==> src/rtl/instr_encoder.sv <==
// Instruction encoder: accepts a field bundle, packs it into a 32-bit MIPS-like
// word and writes it to instruction memory at an auto-incrementing pointer.
module instr_encoder (
    input  logic        clk,
    input  logic        rst,
    input  logic        in_valid,
    output logic        in_ready,
    input  logic [3:0]  op,
    input  logic [4:0]  dst,
    input  logic [4:0]  src1,
    input  logic [4:0]  src2,
    input  logic [25:0] imm,
    input  logic        addr_load,
    input  logic [7:0]  load_addr,
    output logic        mem_we,
    output logic [7:0]  mem_addr,
    output logic [31:0] mem_wdata,
    output logic        err,
    output logic        wrapped,
    output logic [8:0]  word_count
);

    typedef enum logic [1:0] {
        IDLE = 2'd0,
        ENC  = 2'd1,
        WR   = 2'd2
    } state_t;

    state_t       state_r;
    state_t       state_s;
    logic         accept_s;
    logic         load_s;
    logic [3:0]   op_r;
    logic [4:0]   dst_r;
    logic [4:0]   src1_r;
    logic [4:0]   src2_r;
    logic [25:0]  imm_r;
    logic [31:0]  word_r;
    logic [7:0]   ptr_r;

    function automatic logic op_illegal(input logic [3:0] o);
        return (o > 4'd10);
    endfunction

    function automatic logic [31:0] encode_word(
        input logic [3:0]  o,
        input logic [4:0]  d,
        input logic [4:0]  s1,
        input logic [4:0]  s2,
        input logic [25:0] im
    );
        logic [31:0] w;
        case (o)
            4'd0:    w = {6'd12, s1, s2, d, 5'd0, 6'd32};
            4'd1:    w = {6'd12, s1, s2, d, 5'd0, 6'd34};
            4'd2:    w = {6'd12, s1, s2, d, 5'd0, 6'd50};
            4'd3:    w = {6'd12, s1, s2, d, 5'd0, 6'd36};
            4'd4:    w = {6'd12, s1, s2, d, 5'd0, 6'd37};
            4'd5:    w = {6'd34, s1, d, im[15:0]};
            4'd6:    w = {6'd35, s1, s2, im[15:0]};
            4'd7:    w = {6'd36, s1, s2, im[15:0]};
            4'd8:    w = {6'd37, s1, d, im[15:0]};
            4'd9:    w = {6'd38, s1, d, im[15:0]};
            4'd10:   w = {6'd2, im};
            default: w = 32'd0;
        endcase
        return w;
    endfunction

    // FSM state register
    always_ff @(posedge clk) begin
        if (rst) begin
            state_r <= IDLE;
        end else begin
            state_r <= state_s;
        end
    end

    // Next-state, handshake and address-load decode
    always_comb begin
        state_s  = state_r;
        in_ready = 1'b0;
        accept_s = 1'b0;
        load_s   = 1'b0;
        case (state_r)
            IDLE: begin
                in_ready = !addr_load;
                load_s   = addr_load;
                accept_s = in_valid && !addr_load;
                state_s  = accept_s ? ENC : IDLE;
            end
            ENC:     state_s = op_illegal(op_r) ? IDLE : WR;
            WR:      state_s = IDLE;
            default: state_s = IDLE;
        endcase
    end

    // Field capture, encoding, memory write and status bookkeeping
    always_ff @(posedge clk) begin
        if (rst) begin
            op_r       <= 4'd0;
            dst_r      <= 5'd0;
            src1_r     <= 5'd0;
            src2_r     <= 5'd0;
            imm_r      <= 26'd0;
            word_r     <= 32'd0;
            ptr_r      <= 8'd0;
            mem_we     <= 1'b0;
            mem_addr   <= 8'd0;
            mem_wdata  <= 32'd0;
            err        <= 1'b0;
            wrapped    <= 1'b0;
            word_count <= 9'd0;
        end else begin
            mem_we <= 1'b0;
            err    <= 1'b0;
            if (accept_s) begin
                op_r   <= op;
                dst_r  <= dst;
                src1_r <= src1;
                src2_r <= src2;
                imm_r  <= imm;
                // err is registered at acceptance so it is visible during ENC
                err    <= op_illegal(op);
            end
            if (load_s) begin
                ptr_r <= load_addr;
            end
            if (state_r == ENC) begin
                word_r <= encode_word(op_r, dst_r, src1_r, src2_r, imm_r);
            end
            if (state_r == WR) begin
                mem_we    <= 1'b1;
                mem_addr  <= ptr_r;
                mem_wdata <= word_r;
                ptr_r     <= ptr_r + 8'd1;
                if (ptr_r == 8'd255) begin
                    wrapped <= 1'b1;
                end
                if (word_count != 9'd511) begin
                    word_count <= word_count + 9'd1;
                end
            end
        end
    end

endmodule

==> config.mk <==
export PLATFORM = asap7
export DESIGN_NAME = instr_encoder
export DESIGN_NICKNAME = d
export VERILOG_FILES = /design/src/rtl/instr_encoder.sv
export SDC_FILE = /design/constraint.sdc
export NUM_CORES = 1
export LEC_CHECK = 0
export ABC_AREA = 1
export BUFFER_PORTS_ARGS = -buffer_cell BUFx2_ASAP7_75t_R
export CAP_MARGIN = 20
export CORE_UTILIZATION = 35
export CORNER = TC
export DETAILED_ROUTE_END_ITERATION = 6
export SLEW_MARGIN = 20
export SYNTH_ARGS = -nofsm -noshare
export SYNTH_HDL_FRONTEND = slang
export SYNTH_SLANG_ARGS = --single-unit
export TNS_END_PERCENT = 1
==> constraint.sdc <==
# times in ps, capacitances in fF
create_clock -name clk -period 230 [get_ports clk]
set_input_delay 0 -clock clk [delete_from_list [all_inputs] [get_ports clk]]
set_output_delay 0 -clock clk [all_outputs]
set_load 0.5 [all_outputs]
* Word-level counts from Yosys, hierarchy flattened *
Cells that the tools add are included.
Widths: inputs -> output; s select.

storage, ports and cells
  register bits = 139
  input bits = 57
  output and inout port bits = 53
  word-level logic and storage cells = 51

cells by class
  add/subtract/negate cells = 2
  $lt $le $gt $ge = 2
  eq/ne operators = 14
  muxes and demuxes = 10
  bitwise operators = 1
  reduce and logical (&&, ||, !) cells = 8

operator list
  cell                 number
  $pmux 32 s11         1
  $eq 4x3->1 const B   4
  $mux 8               2
  $eq 4x4->1 const B   3
  $add 9x1->9 const B  1
  $ne 9x9->1 const B   1
  $add 8x1->8 const B  1
  $eq 4x2->1 const B   2
  $eq 8x8->1 const B   1
  $gt 4x4->1 const B   2
  $mux 1               5
  $eq 4x1->1 const B   1
  $logic_not 4->1      1
  $pmux 2 s2           1
  $reduce_and 2->1     2
  $eq 2x1->1 const B   1
  $eq 2x2->1 const B   1
  $logic_not 2->1      1
  $mux 2               1
  $reduce_bool 2->1    1
  $reduce_or 2->1      1
  $logic_and 1x1->1    1
  $logic_not 1->1      1
  $not 1->1            1

* Logic depth before layout (Yosys ltp) *
Gate-level depths: netlist of run 1.

  depth after elaboration = 5
  depth in mapped cells = 8
  mapped depth without buffers = 7

* Worst setup path after synthesis of run 1 *
Ideal clock, no wire load.

  path kind = register to register
  start = register state_r[0]
  end = register word_count[1]
  setup time = 20.2 ps
  data arrival time = 221.9 ps
  required time = 209.8 ps
  path slack = -12.1 ps
  cell stages (with the launch flop) = 8
  buffers on the path = 1
  clock period less this slack = 242.1 ps
  path through = DFFHQNx1 -> INVx1 -> NOR2x2 -> INVx2 -> AOI21x1 -> BUFx3 -> AO21x1 -> NOR2x1

between the ends
  cells in the longest elaborated chain, start to end = 2

RTL lines
  item                               line  RTL
  start: declaration                 29    state_t state_r;
  start signal: assignment           75    state_r <= state_s;
  $eq 2x2->1                         132   if (state_r == WR) begin
  $reduce_and 2->1 (no source line)  n/a
  end signal: assignment             141   word_count <= word_count + 9'd1;
  end: declaration                   20    output logic [8:0] word_count

Every way passes these cells.
A chain may end at the register's enable or synchronous reset.

* Worst setup path in the final report of run 1 *
  start = register state_r[1]
  end = register ptr_r[2]

between the ends
  cells in the longest elaborated chain, start to end = 3
  elaborated cells between the ends (all ways) = 5
  classes of those cells = eq/ne (1); mux (2); reduce/logical (2)

RTL lines
  item                                line  RTL
  $logic_not 2->1                     85    case (state_r)
  $mux 1                              85
  $reduce_bool 2->1 (no source line)  n/a
  end signal: assignment              127   ptr_r <= load_addr;
  end signal: assignment              136   ptr_r <= ptr_r + 8'd1;
  end: declaration                    39    logic [7:0] ptr_r;

Several ways; a longest one is shown, not always the timed one.

==> impl_metrics.csv, run 1 <==
group,metric,value,unit
run_status,outcome,"complete, but fails checks",
run_status,violations,"setup timing",
sta,tightest_slew,93.7,ps
sta,slew_viol_final,0,
route,wl_m4,106,µm
sta,rsz0062_at_grt,"true",
route,wl,1920,µm
route,drt-initial-drc-count,80,
placement,place.detailed.hpwl,1260,µm
placement,gp_congestion,0.525,
sta,hold_slack,4.87,ps
layout,syn2layout_area_growth,40.1,%
sta,hold_viol,0,
route,vias,6829,
clock_network,clk_pin_slew_worst_paths,14,ps
layout,final_util,49.4,%
clock_network,htree_levels,4,
sta,max_slew_margin,70.7,%
sta,layout_setup_ws,-0.0487,ps
clock_network,numCtsBuffers,17,
sta,max_freq,4350,MHz
flow_run,cap_violations,0,
logic_synthesis,yosysUniqueCellTypes,30,
worst_hold_path,whs_path_depth,5,
setup_path,path_max_fanout,7,
logic_synthesis,synthTopCellsByArea,"DFFHQNx1, OA21x2, NAND2x1",
clock_network,cts_sinks,137,
grt,grt_max_degree,54,
sta,setup_viol,1,
setup_path,ff2ff_path_depth,7,
clock_network,cts.path.max_buffers,2,
route,m3WireLength,943,µm
route,first_pass_iters,4,
grt,grt_usage,7.32,%
route,postRouteAntennaNets,0,
logic_synthesis,synthCells,650,
floorplanning,start_util,35.3,%
floorplanning,chipHeight,17.7,µm
clock_network,cts_root_buffer,"BUFx4",
route,wl_per_cell,1.70,µm
clock_network,cts_tree,"done",
logic_synthesis,yosysTopAreaCellShare,46.0,%
power,ir_worst_vdd,5380,µV
placement,port_buffers,108,
route,drc_errors,0,
logic_synthesis,ys_seq_area_share,46.0,%
setup_path,worstSetupStartpointType,"flip-flop",
setup_path,crit_path_end_kind,"flip-flop",
route,wl_m2,812,µm
setup_path,required,298,ps
layout,nets,1057,
setup_path,path_class,"reg -> reg",
worst_hold_path,hold_class,"in -> reg",
logic_synthesis,yosysTopAreaCell,"DFFHQNx1",
logic_synthesis,synth_area,86.8,µm²
floorplanning,num_rows,58,
sta,finalClockSkew,6.12,ps
power,p_leak,118,nW
sta,finalSetupTns,-0.0487,ps
layout,antenna_cells,0,
layout,fill_cells,1249,
route,via_per_inst,6.05,
grt,grt_pass1_vias,6360,
logic_synthesis,yosys_warnings,1,
setup_path,arrival,298,ps
layout,final_cells,1128,
grt,grt_first_pass_wirelength,3030,µm
layout,drive_gt1_share,56.6,%
logic_synthesis,synth_fp_nets,707,
floorplanning,pin_count,110,
clock_network,clk_latency,83,ps
floorplanning,die_x,17.7,µm
floorplanning,coreArea,246,µm²
logic_synthesis,ys_seq_elements,137,
placement,place_inst,877,
logic_synthesis,syn_area_per_cell,0.134,µm²
sta,fin_crit,230,ps
grt,grt_overflow,0,
power,p_per_area,14600,mW/mm²
sta,period_share,100,%
floorplanning,die_area,315,µm²
-- worst max-delay path, stage by stage (launching register included) --
cell      delay [ps]
DFFHQNx1          64
BUFx3             27
NOR2x2            16
INVx3             15
BUFx6f            22
OA21x2            29
AO21x1            20
AND3x1            23
-- layout make-up --
type	count	area, µm²	share of cell area [%]
Inverter	95	4.32	3.55
Tap cell	116	3.38	2.78
Clock inverter	3	0.248	0.204
Clock buffer	28	5.15	4.23
Sequential cell	137	39.9	32.9
Tie cell	1	0.0437	0.0360
Multi-Input combinational cell	375	39.3	32.4
Timing Repair Buffer	373	29.2	24.0
-- synthesized netlist by cell type --
cell type / n
INVx3: 1
OA211x2: 42
NAND2x2: 1
OR3x1: 4
AO21x1: 45
NAND2x1: 61
BUFx2: 29
INVx2: 3
OA21x2: 94
DFFHQNx1: 137
OAI21x1: 10
NAND3x1: 2
NOR3x1: 1
OA22x2: 7
AND3x1: 5
AND2x2: 7
BUFx3: 10
AOI22x1: 1
AOI21x1: 44
INVx1: 91
OR2x2: 3
TIELOx1: 1
AOI211x1: 2
OAI22x1: 8
NOR2x1: 30
BUFx6f: 3
AND4x1: 1
AOI221x1: 4
BUFx12f: 1
NOR2x2: 2
-- what timing repair did --
action | CTS | global route
gates resized for setup | 3 | 14
cloned | 0 | 1
endpoints found under the hold margin | 85 | 24
pin swaps | 1 | 4
endpoints found under the setup margin | 15 | 40
hold buffers | 184 | 24
setup buffers | 2 | 9
-- per-layer routing --
layer / up-vias / share of wire, % / global-route usage (%)
M7: - / 0 / 0
M6: 0 / 0 / 0
M5: 0 / 3.0 / 2.28
M4: 71 / 5.5 / 1.85
M3: 267 / 49 / 14.5
M2: 3630 / 42 / 17.1
M1: 2861 / - / -
-- stage by stage --
stage / setup slack, ps / power, mW / cell area (µm²)
4_1_cts: -3.82 / 1.77 / 118
6_report: -0.0487 / 1.77 / 122
3_3_place_gp: -1.72 / 0.997 / 99.2
2_1_floorplan: -11.7 / 0.948 / 86.8
3_5_place_dp: -3.97 / 0.997 / 99.2
5_1_grt: -8.11 / 1.82 / 122
-- cell usage in the layout, fill, tap and decap left out, drive strengths merged --
cell type  count
OA21          94
AOI221         4
AOI21         45
AND3           5
INV           98
AND4           1
OA22           7
AO21          45
AND2           7
OAI22          8
OR2            3
DFFHQN       137
NOR3           1
NAND3          2
OR3            4
OA211         42
TIELO          1
AOI22          1
NAND2         62
OAI21         10
BUF          401
AOI211         2
NOR2          32
-- power by group --
| part | leakage [nW] | switching [mW] | internal (mW) |
|---|---|---|---|
| clock network | 7.80 | 0.274 | 0.457 |
| registers | 30.5 | 0.0242 | 0.756 |
| logic | 79.8 | 0.113 | 0.149 |
| total | 118 | 0.410 | 1.36 |
-- cells by family after synthesis --
kind of cell,synth area share [%]
AO/OA/AOI/OAI,32.5
buffers and inverters,9.12
flip-flops,46.0
AND/OR/NAND/NOR,12.3
other,0.0504
-- sequential cells by signal, indices dropped and copies added (netlist names) --
register	cells
mem_wdata	31
word_r	31
imm_r	26
word_count	9
mem_addr	8
ptr_r	8
dst_r	5
src1_r	5
src2_r	5
op_r	4
state_r	2
err	1
mem_we	1
wrapped	1
-- path summary, 6_finish.rpt --
path	end	from	slack (ps)
worst max-delay path	ptr_r[2]	state_r[1]	-0.05
worst min-delay path	err	op[2]	5
worst max register to register	ptr_r[2]	state_r[1]	-0.05
worst min register to register	mem_addr[6]	mem_addr[6]	53
No activity file was read; power rests on OpenSTA's default activity.
==> inputs of run 2 (changes only) <==
CORE_UTILIZATION = 40   (was 35)
==> impl_metrics.csv, run 2 (synthesis gave the netlist of run 1 again) <==
group,metric,value,unit
grt,grt_pass1_vias,6612,
setup_path,crit_path_end_kind,"flip-flop",
sta,hold_viol,0,
placement,place_inst,868,
sta,finalSetupTns,0,ps
setup_path,path_max_fanout,10,
route,via_per_inst,6.16,
floorplanning,start_util,40.5,%
clock_network,clk_pin_slew_worst_paths,14,ps
sta,max_slew_margin,59.6,%
layout,multi_input_area,39.2,µm²
route,first_pass_iters,4,
sta,rsz0062_at_grt,"true",
layout,syn2layout_area_growth,38.7,%
placement,gp_congestion,0.560,
floorplanning,die_x,16.7,µm
clock_network,cts_root_buffer,"BUFx4",
grt,grt_overflow,0,
layout,drive_gt1_share,56.5,%
setup_path,worstSetupStartpointType,"flip-flop",
layout,nets,1047,
flow_run,cap_violations,0,
power,p_leak,115,nW
layout,final_common_cell,"BUFx2",
worst_hold_path,hold_class,"in -> reg",
clock_network,clk_latency,84,ps
run_status,outcome,"finished, final reports clean",
clock_network,numCtsBuffers,17,
sta,max_freq,4390,MHz
placement,post_dp_cell_area,98.7,µm²
grt,grt_first_pass_wirelength,3060,µm
clock_network,cts.path.max_buffers,2,
route,drt-initial-drc-count,98,
route,vias,6843,
layout,final_area,120,µm²
layout,final_cell_mix,"BUFx2, DFFHQNx1, OA21x2",
placement,place.detailed.hpwl,1280,µm
power,ir_worst_vdd,6620,µV
route,wl_per_cell,1.72,µm
route,wl_m2,764,µm
placement,port_buffers,108,
setup_path,path_class,"reg -> reg",
floorplanning,coreArea,214,µm²
clock_network,cts_sinks,137,
floorplanning,pin_count,110,
layout,register_area,40.0,µm²
sta,setup_viol,0,
layout,antenna_cells,0,
setup_path,required,294,ps
route,m3WireLength,967,µm
sta,tightest_slew,129,ps
route,postRouteAntennaNets,0,
route,highest_layer,"M5",
floorplanning,die_area,280,µm²
clock_network,cts_tree,"done",
setup_path,arrival,292,ps
layout,final_cells,1111,
sta,fin_crit,228,ps
route,drc_errors,0,
sta,period_share,99.1,%
route,wl_m4,125,µm
grt,grt_max_degree,46,
clock_network,htree_levels,4,
route,wl,1910,µm
power,p_per_area,14800,mW/mm²
floorplanning,num_rows,54,
layout,reg.largest.list,"mem_wdata: 31 flops, word_r: 31 flops, imm_r: 26 flops",
grt,grt_usage,8.30,%
sta,finalClockSkew,5.39,ps
layout,fill_cells,1085,
power,finalPower,1.78,mW
floorplanning,chipHeight,16.7,µm
sta,slew_viol_final,0,
-- run 2: path summary, 6_finish.rpt --
kind / start / end / slack (ps) / cells after the start
min: rst / ptr_r[7] / 2 / 6
min reg2reg: mem_addr[3] / mem_addr[3] / 53 / 1
max reg2reg: op_r[2] / word_r[1] / 2 / 6
max: op_r[2] / word_r[1] / 2 / 6
-- run 2: area by class of cell --
type | count | share of cell area (%)
Sequential cell | 137 | 33.2
Multi-Input combinational cell | 374 | 32.5
Timing Repair Buffer | 364 | 23.4
Clock buffer | 29 | 4.37
Inverter | 95 | 3.60
Tap cell | 108 | 2.62
Clock inverter | 3 | 0.182
Tie cell | 1 | 0.0364
-- run 2: metrics by stage --
stage	hold slack (ps)	utilization [%]	worst slack (ps)
after global routing	0.713	56.2	-6.84
after global placement	29.4	46.1	-1.12
final	1.87	56.2	2.02
after detailed placement	28.9	46.1	-6.32
after CTS	-18.4	55.0	-1.39
after floorplan	9.29	-	-11.7
-- run 2: routing by layer --
layer,up-vias,GRT usage [%]
M1,2840,-
M2,3639,18.6
M3,293,16.7
M4,71,2.45
M5,0,2.78
M6,0,0
M7,-,0
-- run 2: where the power goes --
part	leakage [nW]	switching, mW	total (mW)	internal [mW]
Combinational	76.8	0.113	0.261	0.148
Clock	7.89	0.272	0.736	0.464
Sequential	30.5	0.0250	0.782	0.757
-- run 2: critical path: stages, from the launching register on --
cell	delay [ps]
DFFHQNx2	75
NOR2x1	20
AND2x2	27
AOI21x1	16
BUFx6f	27
OR3x1	32
AOI21x1	12
-- run 2: what timing repair did --
item / in CTS / in global routing
hold buffers: 182 / 25
setup endpoints to repair: 27 / 39
gates resized for setup: 4 / 16
setup buffers: 2 / 2
pin swaps: 1 / 4
endpoints found under the hold margin: 73 / 16
==> inputs of run 3 (changes only) <==
GPL_TIMING_DRIVEN = 0   (was unset)
==> impl_metrics.csv, run 3 (synthesis gave the netlist of run 1 again) <==
group,metric,value,unit
grt,busiest_layer,"M2",
clock_network,cts_sinks,137,
placement,place.detailed.hpwl,1400,µm
setup_path,required,299,ps
setup_path,r2r-end,"word_count[1]",
route,drc_errors,0,
layout,drive_gt1_share,57.9,%
sta,finalSetupTns,0,ps
sta,hold_viol,0,
layout,antenna_cells,0,
floorplanning,num_rows,54,
grt,grt_use_m4,2.86,%
layout,final_cell_mix,"BUFx2, DFFHQNx1, OA21x2",
sta,tightest_slew,89.7,ps
grt,grt_overflow,0,
route,via_per_inst,6.20,
layout,final_util,57.0,%
clock_network,cts_root_buffer,"BUFx4",
placement,place_inst,865,
floorplanning,die_x,16.7,µm
worst_hold_path,hp-start,"load_addr[0]",
floorplanning,chipHeight,16.7,µm
route,postRouteAntennaNets,0,
layout,reg.largest.list,"mem_wdata: 31 flops, word_r: 31 flops, imm_r: 26 flops",
clock_network,cts.path.max_buffers,2,
setup_path,path_max_fanout,10,
setup_path,r2r_start,"state_r[0]",
setup_path,worstSetupStartpointType,"flip-flop",
grt,grt_max_degree,17,
floorplanning,pin_count,110,
sta,rsz0062_at_grt,"true",
clock_network,clk_pin_slew_worst_paths,15,ps
power,ir_worst_vdd,5750,µV
worst_hold_path,whs_endpoint,"ptr_r[0]",
grt,grt_pass1_vias,6703,
layout,syn2layout_area_growth,40.7,%
setup_path,rrSetupSlack,1,ps
grt,grt_first_pass_wirelength,3290,µm
placement,gp_congestion,0.556,
sta,period_share,99.5,%
clock_network,numCtsBuffers,17,
route,wl,2080,µm
route,first_pass_iters,4,
layout,final_cells,1130,
worst_hold_path,hold_class,"in -> reg",
grt,grt_usage,9.13,%
sta,slew_viol_final,0,
grt,grt_use_m2,20.0,%
floorplanning,coreArea,214,µm²
sta,max_freq,4370,MHz
floorplanning,die_area,280,µm²
layout,final_area,122,µm²
layout,nets,1067,
setup_path,crit_path_end_kind,"flip-flop",
clock_network,cts_tree,"done",
placement,post_dp_cell_area,97.7,µm²
power,p_per_area,14600,mW/mm²
run_status,outcome,"finished, final reports clean",
setup_path,arrival,298,ps
placement,port_buffers,107,
power,p_leak,118,nW
floorplanning,start_util,40.5,%
route,vias,7001,
setup_path,path_class,"reg -> reg",
power,finalPower,1.78,mW
sta,fin_crit,229,ps
clock_network,clk_latency,84,ps
grt,use_m3,18.9,%
layout,fill_cells,1123,
route,wl_per_cell,1.84,µm
worst_hold_path,whs_path_depth,6,
route,drt-initial-drc-count,131,
sta,max_slew_margin,72.0,%
flow_run,cap_violations,0,
sta,setup_viol,0,
layout,final_common_cell,"BUFx2",
sta,finalClockSkew,5.42,ps
setup_path,ff2ff_path_depth,7,
clock_network,htree_levels,4,
## run 3: cell type report
cell class | count | area (µm²) | area share [%]
buffer | 42 | 3.95 | 3.24
clock buffer | 28 | 5.19 | 4.25
clock inverter | 3 | 0.219 | 0.179
inverter | 95 | 4.37 | 3.58
multi-input combinational | 374 | 39.5 | 32.4
sequential | 137 | 40.0 | 32.7
tap | 108 | 3.15 | 2.58
tie | 1 | 0.0437 | 0.0358
timing repair buffer | 342 | 25.7 | 21.0
## run 3: metal layers
metal / vias up / routed length, µm / part of all wire [%]
M1: 2879 / - / -
M2: 3719 / 839 / 40
M3: 317 / 1040 / 50
M4: 84 / 132 / 6.4
M5: 2 / 65 / 3.1
M6: 0 / 0 / 0
M7: - / 0 / 0
## run 3: power breakdown
| group | switching [mW] | total (mW) | internal (mW) |
|---|---|---|---|
| registers | 0.0249 | 0.781 | 0.757 |
| logic | 0.119 | 0.271 | 0.153 |
| clock network | 0.275 | 0.732 | 0.457 |
## run 3: repair_timing
action,CTS,global route
endpoints found under the hold margin,65,24
pin swaps,11,8
setup endpoints to repair,93,68
setup buffers,18,5
gates cloned,3,0
hold buffers,185,24
gates resized for setup,24,17
## run 3: metrics by stage
| step | setup WS, ps | hold slack, ps |
|---|---|---|
| finish | 1.06 | 0.811 |
| global route | -7.49 | 0.817 |
| floorplan | -11.7 | 9.29 |
| global placement | -34.9 | 29.8 |
| detailed placement | -36.3 | 30.1 |
| CTS | -3.40 | -19.8 |
## run 3: critical path, cell delays in order, from the launching register on
cell and delay (ps):
DFFHQNx1 64, INVx2 27, NOR2x2 23, INVx3 20, AOI21x1 17, BUFx6f 27
AO21x1 25, NOR2x1 10
## run 3: worst max-delay path by stage
stage | slack [ps] | start | end
finish | 1 | state_r[0] | word_count[1]
floorplan | -12 | op_r[3] | word_r[15]
detailed placement | -36 | op_r[3] | word_r[15]
global placement | -35 | op_r[3] | word_r[15]
CTS | -3 | op_r[1] | word_r[19]
global route | -7 | state_r[0] | word_count[1]
